**config.mk**
```make
export PLATFORM = asap7
export DESIGN_NAME = apb_servo_array_flat
export DESIGN_NICKNAME = d
export VERILOG_FILES = /design/src/rtl/apb_servo_array_if.sv /design/src/rtl/apb_servo_array.sv /design/src/flat_wrapper.sv
export SDC_FILE = /design/constraint.sdc
export NUM_CORES = 2
export LEC_CHECK = 0
export ABC_CLOCK_PERIOD_IN_PS = 1001
export BUFFER_PORTS_ARGS = -buffer_cell BUFx2_ASAP7_75t_R
export CAP_MARGIN = 20
export CORE_UTILIZATION = 50
export CORNER = BC
export DETAILED_ROUTE_END_ITERATION = 10
export PLACE_DENSITY = 0.68
export REMOVE_ABC_BUFFERS = 1
export SETUP_SLACK_MARGIN = 40.0
export SLEW_MARGIN = 40
export SYNTH_ARGS = -nofsm -noshare
export SYNTH_HDL_FRONTEND = slang
export SYNTH_SLANG_ARGS = --single-unit
```
**constraint.sdc**
```tcl
# times in ps, capacitances in fF
create_clock -name PCLK -period 1001 [get_ports PCLK]
set_input_delay 0 -clock PCLK [delete_from_list [all_inputs] [get_ports PCLK]]
set_output_delay 0 -clock PCLK [all_outputs]
set_load 1 [all_outputs]
```
**src/rtl/apb_servo_array_if.sv**
```systemverilog
`default_nettype none
// ============================================================================
// Module  : apb_servo_array_if
// Brief   : APB3 bus bundle between the fabric master and the servo array.
// Rev     : 1.0  initial release
// ============================================================================
interface apb_servo_array_if;
  logic        PSEL;
  logic        PENABLE;
  logic        PWRITE;
  logic [31:0] PADDR;
  logic [31:0] PWDATA;
  logic [31:0] PRDATA;
  logic        PREADY;
  logic        PSLVERR;

  modport master (
    output PSEL, PENABLE, PWRITE, PADDR, PWDATA,
    input  PRDATA, PREADY, PSLVERR
  );

  modport slave (
    input  PSEL, PENABLE, PWRITE, PADDR, PWDATA,
    output PRDATA, PREADY, PSLVERR
  );
endinterface
`default_nettype wire

```
**src/rtl/apb_servo_array.sv**
```systemverilog
`default_nettype none
// ============================================================================
// Module  : apb_servo_array
// Brief   : APB3 slave driving NUM_CH servo PWM outputs with slew limiting,
//           dead-reckoning counters and hardware return-to-zero.
// Rev     : 1.0  initial release
// ============================================================================
module apb_servo_array #(
  parameter int NUM_CH      = 4,
  parameter int PWM_PERIOD  = 2000000,
  parameter int PW_NEUTRAL  = 150000,
  parameter int PW_FULL_FWD = 163000,
  parameter int PW_FULL_REV = 137000,
  parameter int PW_MIN      = 100000,
  parameter int PW_MAX      = 200000,
  parameter int SLEW_STEP   = 0
) (
  input  wire logic         PCLK,
  input  wire logic         PRESERN,
  apb_servo_array_if.slave  apb,
  output logic [NUM_CH-1:0] servo_pwm,
  output logic              irq
);

  localparam logic [31:0] c_last    = 32'(PWM_PERIOD - 1);
  localparam logic [31:0] c_neutral = 32'(PW_NEUTRAL);
  localparam logic [31:0] c_fwd     = 32'(PW_FULL_FWD);
  localparam logic [31:0] c_rev     = 32'(PW_FULL_REV);
  localparam logic [31:0] c_min     = 32'(PW_MIN);
  localparam logic [31:0] c_max     = 32'(PW_MAX);
  localparam logic [31:0] c_slew    = 32'(SLEW_STEP);

  logic [31:0]       tcnt_q;
  logic [NUM_CH-1:0] ch_en_q, ch_en_d, irq_en_q, irq_en_d;
  logic [NUM_CH-1:0] irq_stat_q, irq_stat_d, set_irq, servo_q;
  logic [NUM_CH-1:0] ret_q, ret_d, zp_q, zp_d;
  logic [31:0]       tgt_q [NUM_CH];
  logic [31:0]       tgt_d [NUM_CH];
  logic [31:0]       cur_q [NUM_CH];
  logic [31:0]       cur_d [NUM_CH];
  logic [31:0]       fwd_q [NUM_CH];
  logic [31:0]       fwd_d [NUM_CH];
  logic [31:0]       rev_q [NUM_CH];
  logic [31:0]       rev_d [NUM_CH];

  logic [12:0] w_addr;
  logic [6:0]  w_blk, w_ch_idx;
  logic [5:0]  w_off;
  logic        w_is_ch, w_off_ok, w_glob, w_wr, w_bnd, w_unused;
  logic [31:0] w_rdata;

  assign w_addr   = apb.PADDR[12:0];
  assign w_blk    = w_addr[12:6];
  assign w_off    = w_addr[5:0];
  assign w_ch_idx = w_blk - 7'd4;
  assign w_is_ch  = (w_blk >= 7'd4) && (w_blk < 7'(NUM_CH + 4));
  assign w_off_ok = (w_off == 6'h00) || (w_off == 6'h04) || (w_off == 6'h08) ||
                    (w_off == 6'h0C) || (w_off == 6'h10) || (w_off == 6'h14);
  assign w_glob   = (w_addr == 13'h000) || (w_addr == 13'h004) || (w_addr == 13'h008);
  assign w_wr     = apb.PSEL & apb.PENABLE & apb.PWRITE;
  assign w_bnd    = (tcnt_q == c_last);
  assign w_unused = ^apb.PADDR[31:13];

  assign apb.PRDATA  = w_rdata;
  assign apb.PREADY  = 1'b1;
  assign apb.PSLVERR = PRESERN & apb.PSEL & apb.PENABLE & ~(w_glob | (w_is_ch & w_off_ok));
  assign servo_pwm   = servo_q;
  assign irq         = |(irq_stat_q & irq_en_q);

  function automatic logic [31:0] clamp_pw(input logic [31:0] v);
    if (v < c_min) return c_min;
    if (v > c_max) return c_max;
    return v;
  endfunction

  function automatic logic [31:0] slew_next(input logic [31:0] cur, input logic [31:0] tgt);
    if (c_slew == 32'd0) return tgt;
    if (tgt > cur) return ((tgt - cur) > c_slew) ? cur + c_slew : tgt;
    return ((cur - tgt) > c_slew) ? cur - c_slew : tgt;
  endfunction

  always_comb begin
    ch_en_d    = (w_wr && w_addr == 13'h000) ? apb.PWDATA[NUM_CH-1:0] : ch_en_q;
    irq_en_d   = (w_wr && w_addr == 13'h004) ? apb.PWDATA[NUM_CH-1:0] : irq_en_q;
    set_irq    = '0;
    irq_stat_d = irq_stat_q;
    for (int i = 0; i < NUM_CH; i++) begin
      tgt_d[i] = tgt_q[i];
      cur_d[i] = cur_q[i];
      fwd_d[i] = fwd_q[i];
      rev_d[i] = rev_q[i];
      ret_d[i] = ret_q[i];
      zp_d[i]  = zp_q[i];
      // Period boundary uses pre-write state; a same-cycle bus write overrides below.
      if (w_bnd && ch_en_q[i]) begin
        if (zp_q[i]) begin
          fwd_d[i] = '0;
          rev_d[i] = '0;
          cur_d[i] = c_neutral;
          tgt_d[i] = c_neutral;
          zp_d[i]  = 1'b0;
        end else if (ret_q[i] && fwd_q[i] == rev_q[i]) begin
          ret_d[i]   = 1'b0;
          cur_d[i]   = c_neutral;
          tgt_d[i]   = c_neutral;
          set_irq[i] = 1'b1;
        end else begin
          cur_d[i] = slew_next(cur_q[i], tgt_q[i]);
          if (cur_d[i] == c_fwd && fwd_q[i] != '1) fwd_d[i] = fwd_q[i] + 32'd1;
          if (cur_d[i] == c_rev && rev_q[i] != '1) rev_d[i] = rev_q[i] + 32'd1;
        end
      end
      if (w_wr && w_is_ch && w_ch_idx == 7'(i)) begin
        if (w_off == 6'h00) begin
          tgt_d[i] = clamp_pw(apb.PWDATA);
          ret_d[i] = 1'b0;
        end else if (w_off == 6'h04) begin
          case (apb.PWDATA)
            32'd0: begin tgt_d[i] = c_neutral; ret_d[i] = 1'b0; end
            32'd1: begin tgt_d[i] = c_fwd;     ret_d[i] = 1'b0; end
            32'd2: begin tgt_d[i] = c_rev;     ret_d[i] = 1'b0; end
            32'd3: begin tgt_d[i] = c_neutral; ret_d[i] = 1'b0; zp_d[i] = 1'b1; end
            32'd4: begin
              if (!ret_q[i]) begin
                if (fwd_q[i] > rev_q[i]) begin
                  tgt_d[i] = c_rev;
                  ret_d[i] = 1'b1;
                end else if (rev_q[i] > fwd_q[i]) begin
                  tgt_d[i] = c_fwd;
                  ret_d[i] = 1'b1;
                end
              end
            end
            default: ;
          endcase
        end
      end
    end
    // A completion in the same cycle as its W1C keeps the bit set.
    if (w_wr && w_addr == 13'h008) irq_stat_d = irq_stat_q & ~apb.PWDATA[NUM_CH-1:0];
    irq_stat_d = irq_stat_d | set_irq;
  end

  always_comb begin
    w_rdata = 32'hFFFF_FFFF;
    if (w_addr == 13'h000) begin
      w_rdata = 32'(ch_en_q);
    end else if (w_addr == 13'h004) begin
      w_rdata = 32'(irq_en_q);
    end else if (w_addr == 13'h008) begin
      w_rdata = 32'(irq_stat_q);
    end else if (w_is_ch && w_off_ok) begin
      w_rdata = '0;
      for (int i = 0; i < NUM_CH; i++) begin
        if (w_ch_idx == 7'(i)) begin
          case (w_off)
            6'h00:   w_rdata = tgt_q[i];
            6'h08:   w_rdata = {29'd0, cur_q[i] == tgt_q[i], zp_q[i], ret_q[i]};
            6'h0C:   w_rdata = fwd_q[i];
            6'h10:   w_rdata = rev_q[i];
            6'h14:   w_rdata = cur_q[i];
            default: w_rdata = '0;
          endcase
        end
      end
    end
  end

  always_ff @(posedge PCLK) begin
    if (!PRESERN) begin
      tcnt_q     <= '0;
      ch_en_q    <= '0;
      irq_en_q   <= '0;
      irq_stat_q <= '0;
      servo_q    <= '0;
      ret_q      <= '0;
      zp_q       <= '0;
      for (int i = 0; i < NUM_CH; i++) begin
        tgt_q[i] <= c_neutral;
        cur_q[i] <= c_neutral;
        fwd_q[i] <= '0;
        rev_q[i] <= '0;
      end
    end else begin
      tcnt_q     <= w_bnd ? '0 : tcnt_q + 32'd1;
      ch_en_q    <= ch_en_d;
      irq_en_q   <= irq_en_d;
      irq_stat_q <= irq_stat_d;
      ret_q      <= ret_d;
      zp_q       <= zp_d;
      tgt_q      <= tgt_d;
      cur_q      <= cur_d;
      fwd_q      <= fwd_d;
      rev_q      <= rev_d;
      for (int i = 0; i < NUM_CH; i++) begin
        servo_q[i] <= ch_en_q[i] & (tcnt_q < cur_q[i]);
      end
    end
  end

endmodule
`default_nettype wire

```
**src/flat_wrapper.sv**
```systemverilog
// flat-port wrapper written by rule: the top's interface ports become plain ports
module apb_servo_array_flat 
#(
  parameter int NUM_CH      = 4,
  parameter int PWM_PERIOD  = 2000000,
  parameter int PW_NEUTRAL  = 150000,
  parameter int PW_FULL_FWD = 163000,
  parameter int PW_FULL_REV = 137000,
  parameter int PW_MIN      = 100000,
  parameter int PW_MAX      = 200000,
  parameter int SLEW_STEP   = 0
)
  (PCLK, PRESERN, servo_pwm, irq, apb_PSEL, apb_PENABLE, apb_PWRITE, apb_PADDR, apb_PWDATA, apb_PRDATA, apb_PREADY, apb_PSLVERR);
  apb_servo_array_if apb_i ();
  input  wire logic PCLK;
  input  wire logic PRESERN;
  output logic [NUM_CH-1:0] servo_pwm;
  output logic irq;
  input wire logic [$bits(apb_i.PSEL)-1:0] apb_PSEL;
  input wire logic [$bits(apb_i.PENABLE)-1:0] apb_PENABLE;
  input wire logic [$bits(apb_i.PWRITE)-1:0] apb_PWRITE;
  input wire logic [$bits(apb_i.PADDR)-1:0] apb_PADDR;
  input wire logic [$bits(apb_i.PWDATA)-1:0] apb_PWDATA;
  output wire logic [$bits(apb_i.PRDATA)-1:0] apb_PRDATA;
  output wire logic [$bits(apb_i.PREADY)-1:0] apb_PREADY;
  output wire logic [$bits(apb_i.PSLVERR)-1:0] apb_PSLVERR;
  assign apb_i.PSEL = apb_PSEL;
  assign apb_i.PENABLE = apb_PENABLE;
  assign apb_i.PWRITE = apb_PWRITE;
  assign apb_i.PADDR = apb_PADDR;
  assign apb_i.PWDATA = apb_PWDATA;
  assign apb_PRDATA = apb_i.PRDATA;
  assign apb_PREADY = apb_i.PREADY;
  assign apb_PSLVERR = apb_i.PSLVERR;
  apb_servo_array #(.NUM_CH(NUM_CH), .PWM_PERIOD(PWM_PERIOD), .PW_NEUTRAL(PW_NEUTRAL), .PW_FULL_FWD(PW_FULL_FWD), .PW_FULL_REV(PW_FULL_REV), .PW_MIN(PW_MIN), .PW_MAX(PW_MAX), .SLEW_STEP(SLEW_STEP)) u_core (.PCLK(PCLK), .PRESERN(PRESERN), .apb(apb_i), .servo_pwm(servo_pwm), .irq(irq));
endmodule
```
# Word level (Yosys, flattened, before mapping)

Index checks and enable logic that the tools add are counted.

$add $sub $neg: 10
Order comparisons: 16
Equal/unequal tests: 43
Multiplexer cells: 178
Bitwise operators: 17
Reduce and logical (&&, ||, !) cells: 57

Operators by type and width:

| operator              | count |
|---|---|
| $mux 32               | 78 |
| $pmux 32 s5           | 4 |
| $pmux 32 s4           | 4 |
| $add 32x1->32 const B | 9 |
| $eq 32x18->1 const B  | 8 |
| $eq 32x32->1          | 8 |
| $gt 32x32->1          | 8 |
| $ne 32x32->1 const B  | 8 |
| $lt 32x32->1          | 4 |
| $mux 1                | 87 |
| $eq 32x2->1 const B   | 2 |
| $eq 32x1->1 const B   | 1 |
| $eq 32x21->1 const B  | 1 |
| $eq 32x3->1 const B   | 1 |
| $gt 32x18->1 const B  | 1 |
| $logic_not 32->1      | 1 |
| $lt 32x17->1 const B  | 1 |
| $logic_and 1x1->1     | 26 |
| $reduce_and 3->1      | 8 |
| $reduce_bool 2->1     | 8 |
| $eq 7x2->1 const B    | 2 |
| $eq 13x3->1 const B   | 1 |
| $eq 13x4->1 const B   | 1 |
| $logic_not 13->1      | 1 |
| 21 further kinds      | 48 |

Register bits: 568
Input port bits: 69
Output and inout port bits: 39
Word-level logic and storage cells: 344

# Longest topological paths before layout

Depth in word-level cells: 12
Mapped depth: 13
Depth with buffers taken out: 9

# Worst setup path after synthesis

OpenSTA, ideal clock, no wires.

Path type: reg-to-reg
Start: register u_core.tcnt_q[4]
End: register u_core.tcnt_q[31]
Library setup time: 14.9 ps
Arrival time: 343.4 ps
Data required time: 986.1 ps
Slack: 642.6 ps
Cell stages (with the launch flop): 11
Buffers on the path: 1
Clock period less this slack: 358.4 ps
Cells stage by stage: DFFHQNx1 OR5x1 OR5x1 BUFx3 OR4x1 OR5x1 OR4x1 OR3x1 OR3x1 XNOR2x1 AND2x4

Longest elaborated chain between the ends: 2
Elaborated cells between the ends (all ways): 3

RTL lines:

| item                                                                  | RTL line               | RTL |
|---|---|---|
| start, declared                                                       | apb_servo_array.sv:33  | `logic [31:0] tcnt_q;` |
| start signal, assigned                                                | apb_servo_array.sv:185 | `tcnt_q <= w_bnd ? '0 : tcnt_q + 32'd1;` |
| parallel branches: the longest is 2 deep, another holds $add 32x1->32 | --                     |  |

Parallel ways; which one is timed is not known.
A chain may end at the register's enable or synchronous reset.

# Worst setup path after layout

Start: register u_core.tcnt_q[18]
End: register u_core.rev_q[35] (netlist bit)

Longest elaborated chain between the ends: 3

RTL lines:

| item                              | RTL line               | RTL |
|---|---|---|
| $eq 32x21->1                      | apb_servo_array.sv:61  | `assign w_bnd = (tcnt_q == c_last);` |
| $logic_and 1x1->1                 | apb_servo_array.sv:95  | `if (w_bnd && ch_en_q[i]) begin` |
| $reduce_and 3->1 (no source line) | --                     |  |
| end signal, assigned              | apb_servo_array.sv:194 | `rev_q <= rev_d;` |
| end, declared                     | apb_servo_array.sv:43  | `logic [31:0] rev_q [NUM_CH];` |

No other way between the ends.

==> flow_metrics.env <==
export IMPL_tritoncts_num_buffers=34
export IMPL_netlist_area_um2=601
export IMPL_clock_power_share=0.444
export IMPL_synth_seq_area_share=0.275
export IMPL_drt_antenna_violating_nets=0
export IMPL_power_net_switching_uw=386
export IMPL_insertion_delay_ps=79
export IMPL_seqPwrFrac=0.513
export IMPL_drt_initial_drc_count=1615
export IMPL_period_needed_ps=545
export IMPL_max_slew_worst_pin_slew_ps=202
export IMPL_timing_critical_path_max_delay_family="simple AND/OR/NAND/NOR gates"
export IMPL_finalWirelength_um=18900
export IMPL_tritoncts_num_sinks=568
export IMPL_chipHeight_um=36.7
export IMPL_routed_via_density=9.71
export IMPL_synth_top_cell_area_share=0.275
export IMPL_crit_buf_inv=2
export IMPL_site_row_count=128
export IMPL_power_per_cell_area_nw_per_um2=2730
export IMPL_place_hpwl_um=13800
export IMPL_initial_utilization=0.503
export IMPL_postSynthAreaPerCell_um2=0.121
export IMPL_detail_route_wirelength_m2_um=6450
export IMPL_drcViolationCount=0
export IMPL_worst_hold_path_endpoint="u_core.tgt_q[100]$_SDFF_PN1_"
export IMPL_worst_r2r_path_depth=11
export IMPL_ios=108
export IMPL_cts_tree="built"
export IMPL_holdCritPathClass="in2reg"
export IMPL_cell_types_occupying_the_most_area_after_synthesis="DFFHQNx1 (28%), OA21x2 (5.7%), BUFx2 (5.4%)"
export IMPL_critPathKind="reg2reg"
export IMPL_placement_io_buffers=87
export IMPL_finalSetupViolCount=0
export IMPL_worst_setup_path_end_kind="flip-flop"
export IMPL_worstReg2RegStart="u_core.tcnt_q[18]$_SDFF_PP0_"
export IMPL_final_area_um2=611
export IMPL_destination_of_the_worst_register_to_register_timing_path="u_core.rev_q[35]$_SDFFE_PN0P_"
export IMPL_hold_path_cell_count=6
export IMPL_finalNetCount=4828
export IMPL_wl_per_cell_um=3.70
export IMPL_first_global_vias=41000
export IMPL_power_frac_comb=0.043
export IMPL_post_route_period_util=0.544
export IMPL_clock_root_buffer="BUFx8"
export IMPL_dominant_register_cell_in_the_synthesized_netlist="DFFHQNx1"
export IMPL_setup_tns_ps=0
export IMPL_holdBufCountCts=60
export IMPL_worst_slew_margin_rel=0.369
export IMPL_yosys_top_cells_count="DFFHQNx1 (568), INVx1 (443), BUFx2 (442), OA21x2 (338), AO21x1 (290)"
export IMPL_global_route_overflow_total=0
export IMPL_cts_buffer_depth=3
export IMPL_timing_hold_violations_final=0
export IMPL_synthesis_to_finish_area_growth_pct=1.67
export IMPL_grt_start_max_net_pins=109
export IMPL_final_max_slew_violation_count=0
export IMPL_worstPathArrival_ps=613
export IMPL_netSwitchingFraction=0.231
export IMPL_worstSetupStartpointType="flip-flop"
export IMPL_post_cts_setup_inserts=0
export IMPL_htree_levels=2
export IMPL_worst_setup_path_startpoint="u_core.tcnt_q[18]$_SDFF_PP0_"
export IMPL_global_placer_s_final_weighted_congestion=0.683
export IMPL_ys_ff_latch=568
export IMPL_critical_path_cell_with_the_highest_stage_delay="OR2x2"
export IMPL_timing_reg2reg_setup_slack_ps=456
export IMPL_dr_wl_m4_um=2700
export IMPL_vias=49600
export IMPL_synthesis_yosys_warnings=1
export IMPL_hold_slack_final_ps=6.88
export IMPL_synthDominantAreaCellType="DFFHQNx1"
export IMPL_rsz0062_at_grt="no"
export IMPL_cp_cell_sequence="OR4x1 -> OR4x1 -> OR4x1 -> OR2x2 -> AOI21x1 -> OA21x2 -> BUFx16f -> BUFx16f -> AND4x1 -> OA21x2 -> OA21x2"
export IMPL_finalClockSkew_ps=10.7
export IMPL_outcome="complete, no violations"
export IMPL_synthesis_instances=4975
export IMPL_fraction_of_layout_cells_with_a_size_suffix_above_1=0.370
export IMPL_max_cap_violations=0
export IMPL_grt_first_pass_wirelength_um=26200
export IMPL_vdd_drop_max_mv=1.85
export IMPL_synth_most_common_cell="DFFHQNx1"
export IMPL_post_route_util=0.511
export IMPL_placed_area_um2=589
export IMPL_synth_async_sr_flop_share=0
export IMPL_internal_power_mw=1.28
export IMPL_critical_path_max_stage_delay_ps=77
export IMPL_drt_first_pass_iters=5
export IMPL_path_clk_slew_ps=18
export IMPL_crit_fanout=51
export IMPL_track_usage=0.160
export IMPL_core_area_um2=1200
export IMPL_die_w_um=36.7
export IMPL_power_leakage_nw=448
export IMPL_cp_data_required_time_ps=1069
export IMPL_worstHoldStart="apb_PWDATA[4]"
export IMPL_postCtsResizedCells=0
export IMPL_detailroute_wirelength_m3_um=8950
export IMPL_timing_fmax_mhz=1840
export IMPL_die_area_um2=1350
export IMPL_post_synth_num_cell_types=42
export IMPL_fill_cells=6197
export IMPL_num_antenna_cells=0
==> cell type report <==
class	count	area, um2	area share
Multi-Input combinational cell	3520	384	0.628
Sequential cell	568	166	0.271
Inverter	443	19.4	0.0317
Timing Repair Buffer	191	17.3	0.0284
Clock buffer	53	14.2	0.0232
Tap cell	321	9.36	0.0153
Clock inverter	8	1.46	0.00238
Tie cell	1	0.0437	0.0000715
==> placed cells by master, fill, tap and decap left out, types with 37 or more instances in the layout <==
| master | instances |
|---|---|
| BUFx16f | 37 |
| OA211x2 | 248 |
| AO32x1 | 58 |
| AOI21x1 | 75 |
| AND3x1 | 262 |
| OR3x1 | 170 |
| AO21x1 | 290 |
| AND4x1 | 99 |
| OA21x2 | 338 |
| OAI21x1 | 94 |
| NAND2x1 | 259 |
| BUFx2 | 153 |
| AND2x2 | 269 |
| OR4x1 | 137 |
| AO221x1 | 43 |
| AO22x1 | 46 |
| NOR2x1 | 275 |
| OA222x2 | 156 |
| OR2x2 | 125 |
| DFFHQNx1 | 568 |
| MAJx2 | 44 |
| XNOR2x2 | 132 |
| XOR2x2 | 154 |
| INVx1 | 443 |
| OR5x1 | 66 |
| AND5x1 | 45 |
==> per-layer routing <==
metal	track usage	part of all wire	vias up
M1	-	-	17500
M2	0.359	0.34	27600
M3	0.320	0.47	4009
M4	0.0604	0.14	457
M5	0.0416	0.039	32
M6	0	0.0022	2
M7	0	0	-
==> cell families (layout without fill, tap and decap cells) <==
kind of cell / count (synthesis) / after routing / synth area share
AO/OA/AOI/OAI: 1459 / 1459 / 0.287
XOR/XNOR: 287 / 287 / 0.0766
adder cells (fa/ha/maj): 44 / 44 / 0.00960
buffers and inverters: 886 / 695 / 0.0859
flip-flops: 568 / 568 / 0.275
other: 1 / 1 / 0.0000727
AND/OR/NAND/NOR: 1730 / 1730 / 0.265
==> how the worst max path moves through the flow <==
stage                               endpoint  slack (ps)  depth (start not counted)
2_1_floorplan    u_core.tgt_q[15]$_SDFF_PN0_         506                          8
3_3_place_gp   u_core.rev_q[59]$_SDFFE_PN0P_         458                          9
3_5_place_dp   u_core.rev_q[35]$_SDFFE_PN0P_         482                         11
4_1_cts        u_core.rev_q[35]$_SDFFE_PN0P_         485                         11
5_1_grt        u_core.rev_q[35]$_SDFFE_PN0P_         454                         11
6_report       u_core.rev_q[35]$_SDFFE_PN0P_         456                         11
==> through the flow <==
step	cells	setup slack [ps]	power, mW
floorplan	4532	506	0.925
global placement	4966	458	0.951
detailed placement	4975	482	0.951
CTS	5096	485	1.67
global route	5105	454	1.69
finish	5105	456	1.67
==> state kept, by name (all words and copies together) (netlist names), 32 cells and up <==
| signal | flops |
|---|---|
| u_core.tgt_q | 128 |
| u_core.cur_q | 128 |
| u_core.rev_q | 128 |
| u_core.tcnt_q | 32 |
| u_core.fwd_q | 128 |
==> power groups by stage <==
stage / Clock, mW / Combinational, mW / Sequential, mW
after global placement: 0 / 0.0641 / 0.887
final: 0.743 / 0.0714 / 0.857
after CTS: 0.740 / 0.0688 / 0.859
after floorplan: 0 / 0.0385 / 0.887
after detailed placement: 0 / 0.0643 / 0.887
after global routing: 0.763 / 0.0729 / 0.857
==> worst reg2reg max path, stage delays in order, from the launching register on <==
cell and delay [ps]:
DFFHQNx1 67, OR4x1 73, OR4x1 35, OR4x1 52
OR2x2 78, AOI21x1 67, OA21x2 43, BUFx16f 29
BUFx16f 30, AND4x1 29, OA21x2 16, OA21x2 16
(Power assumes the default switching activity.)
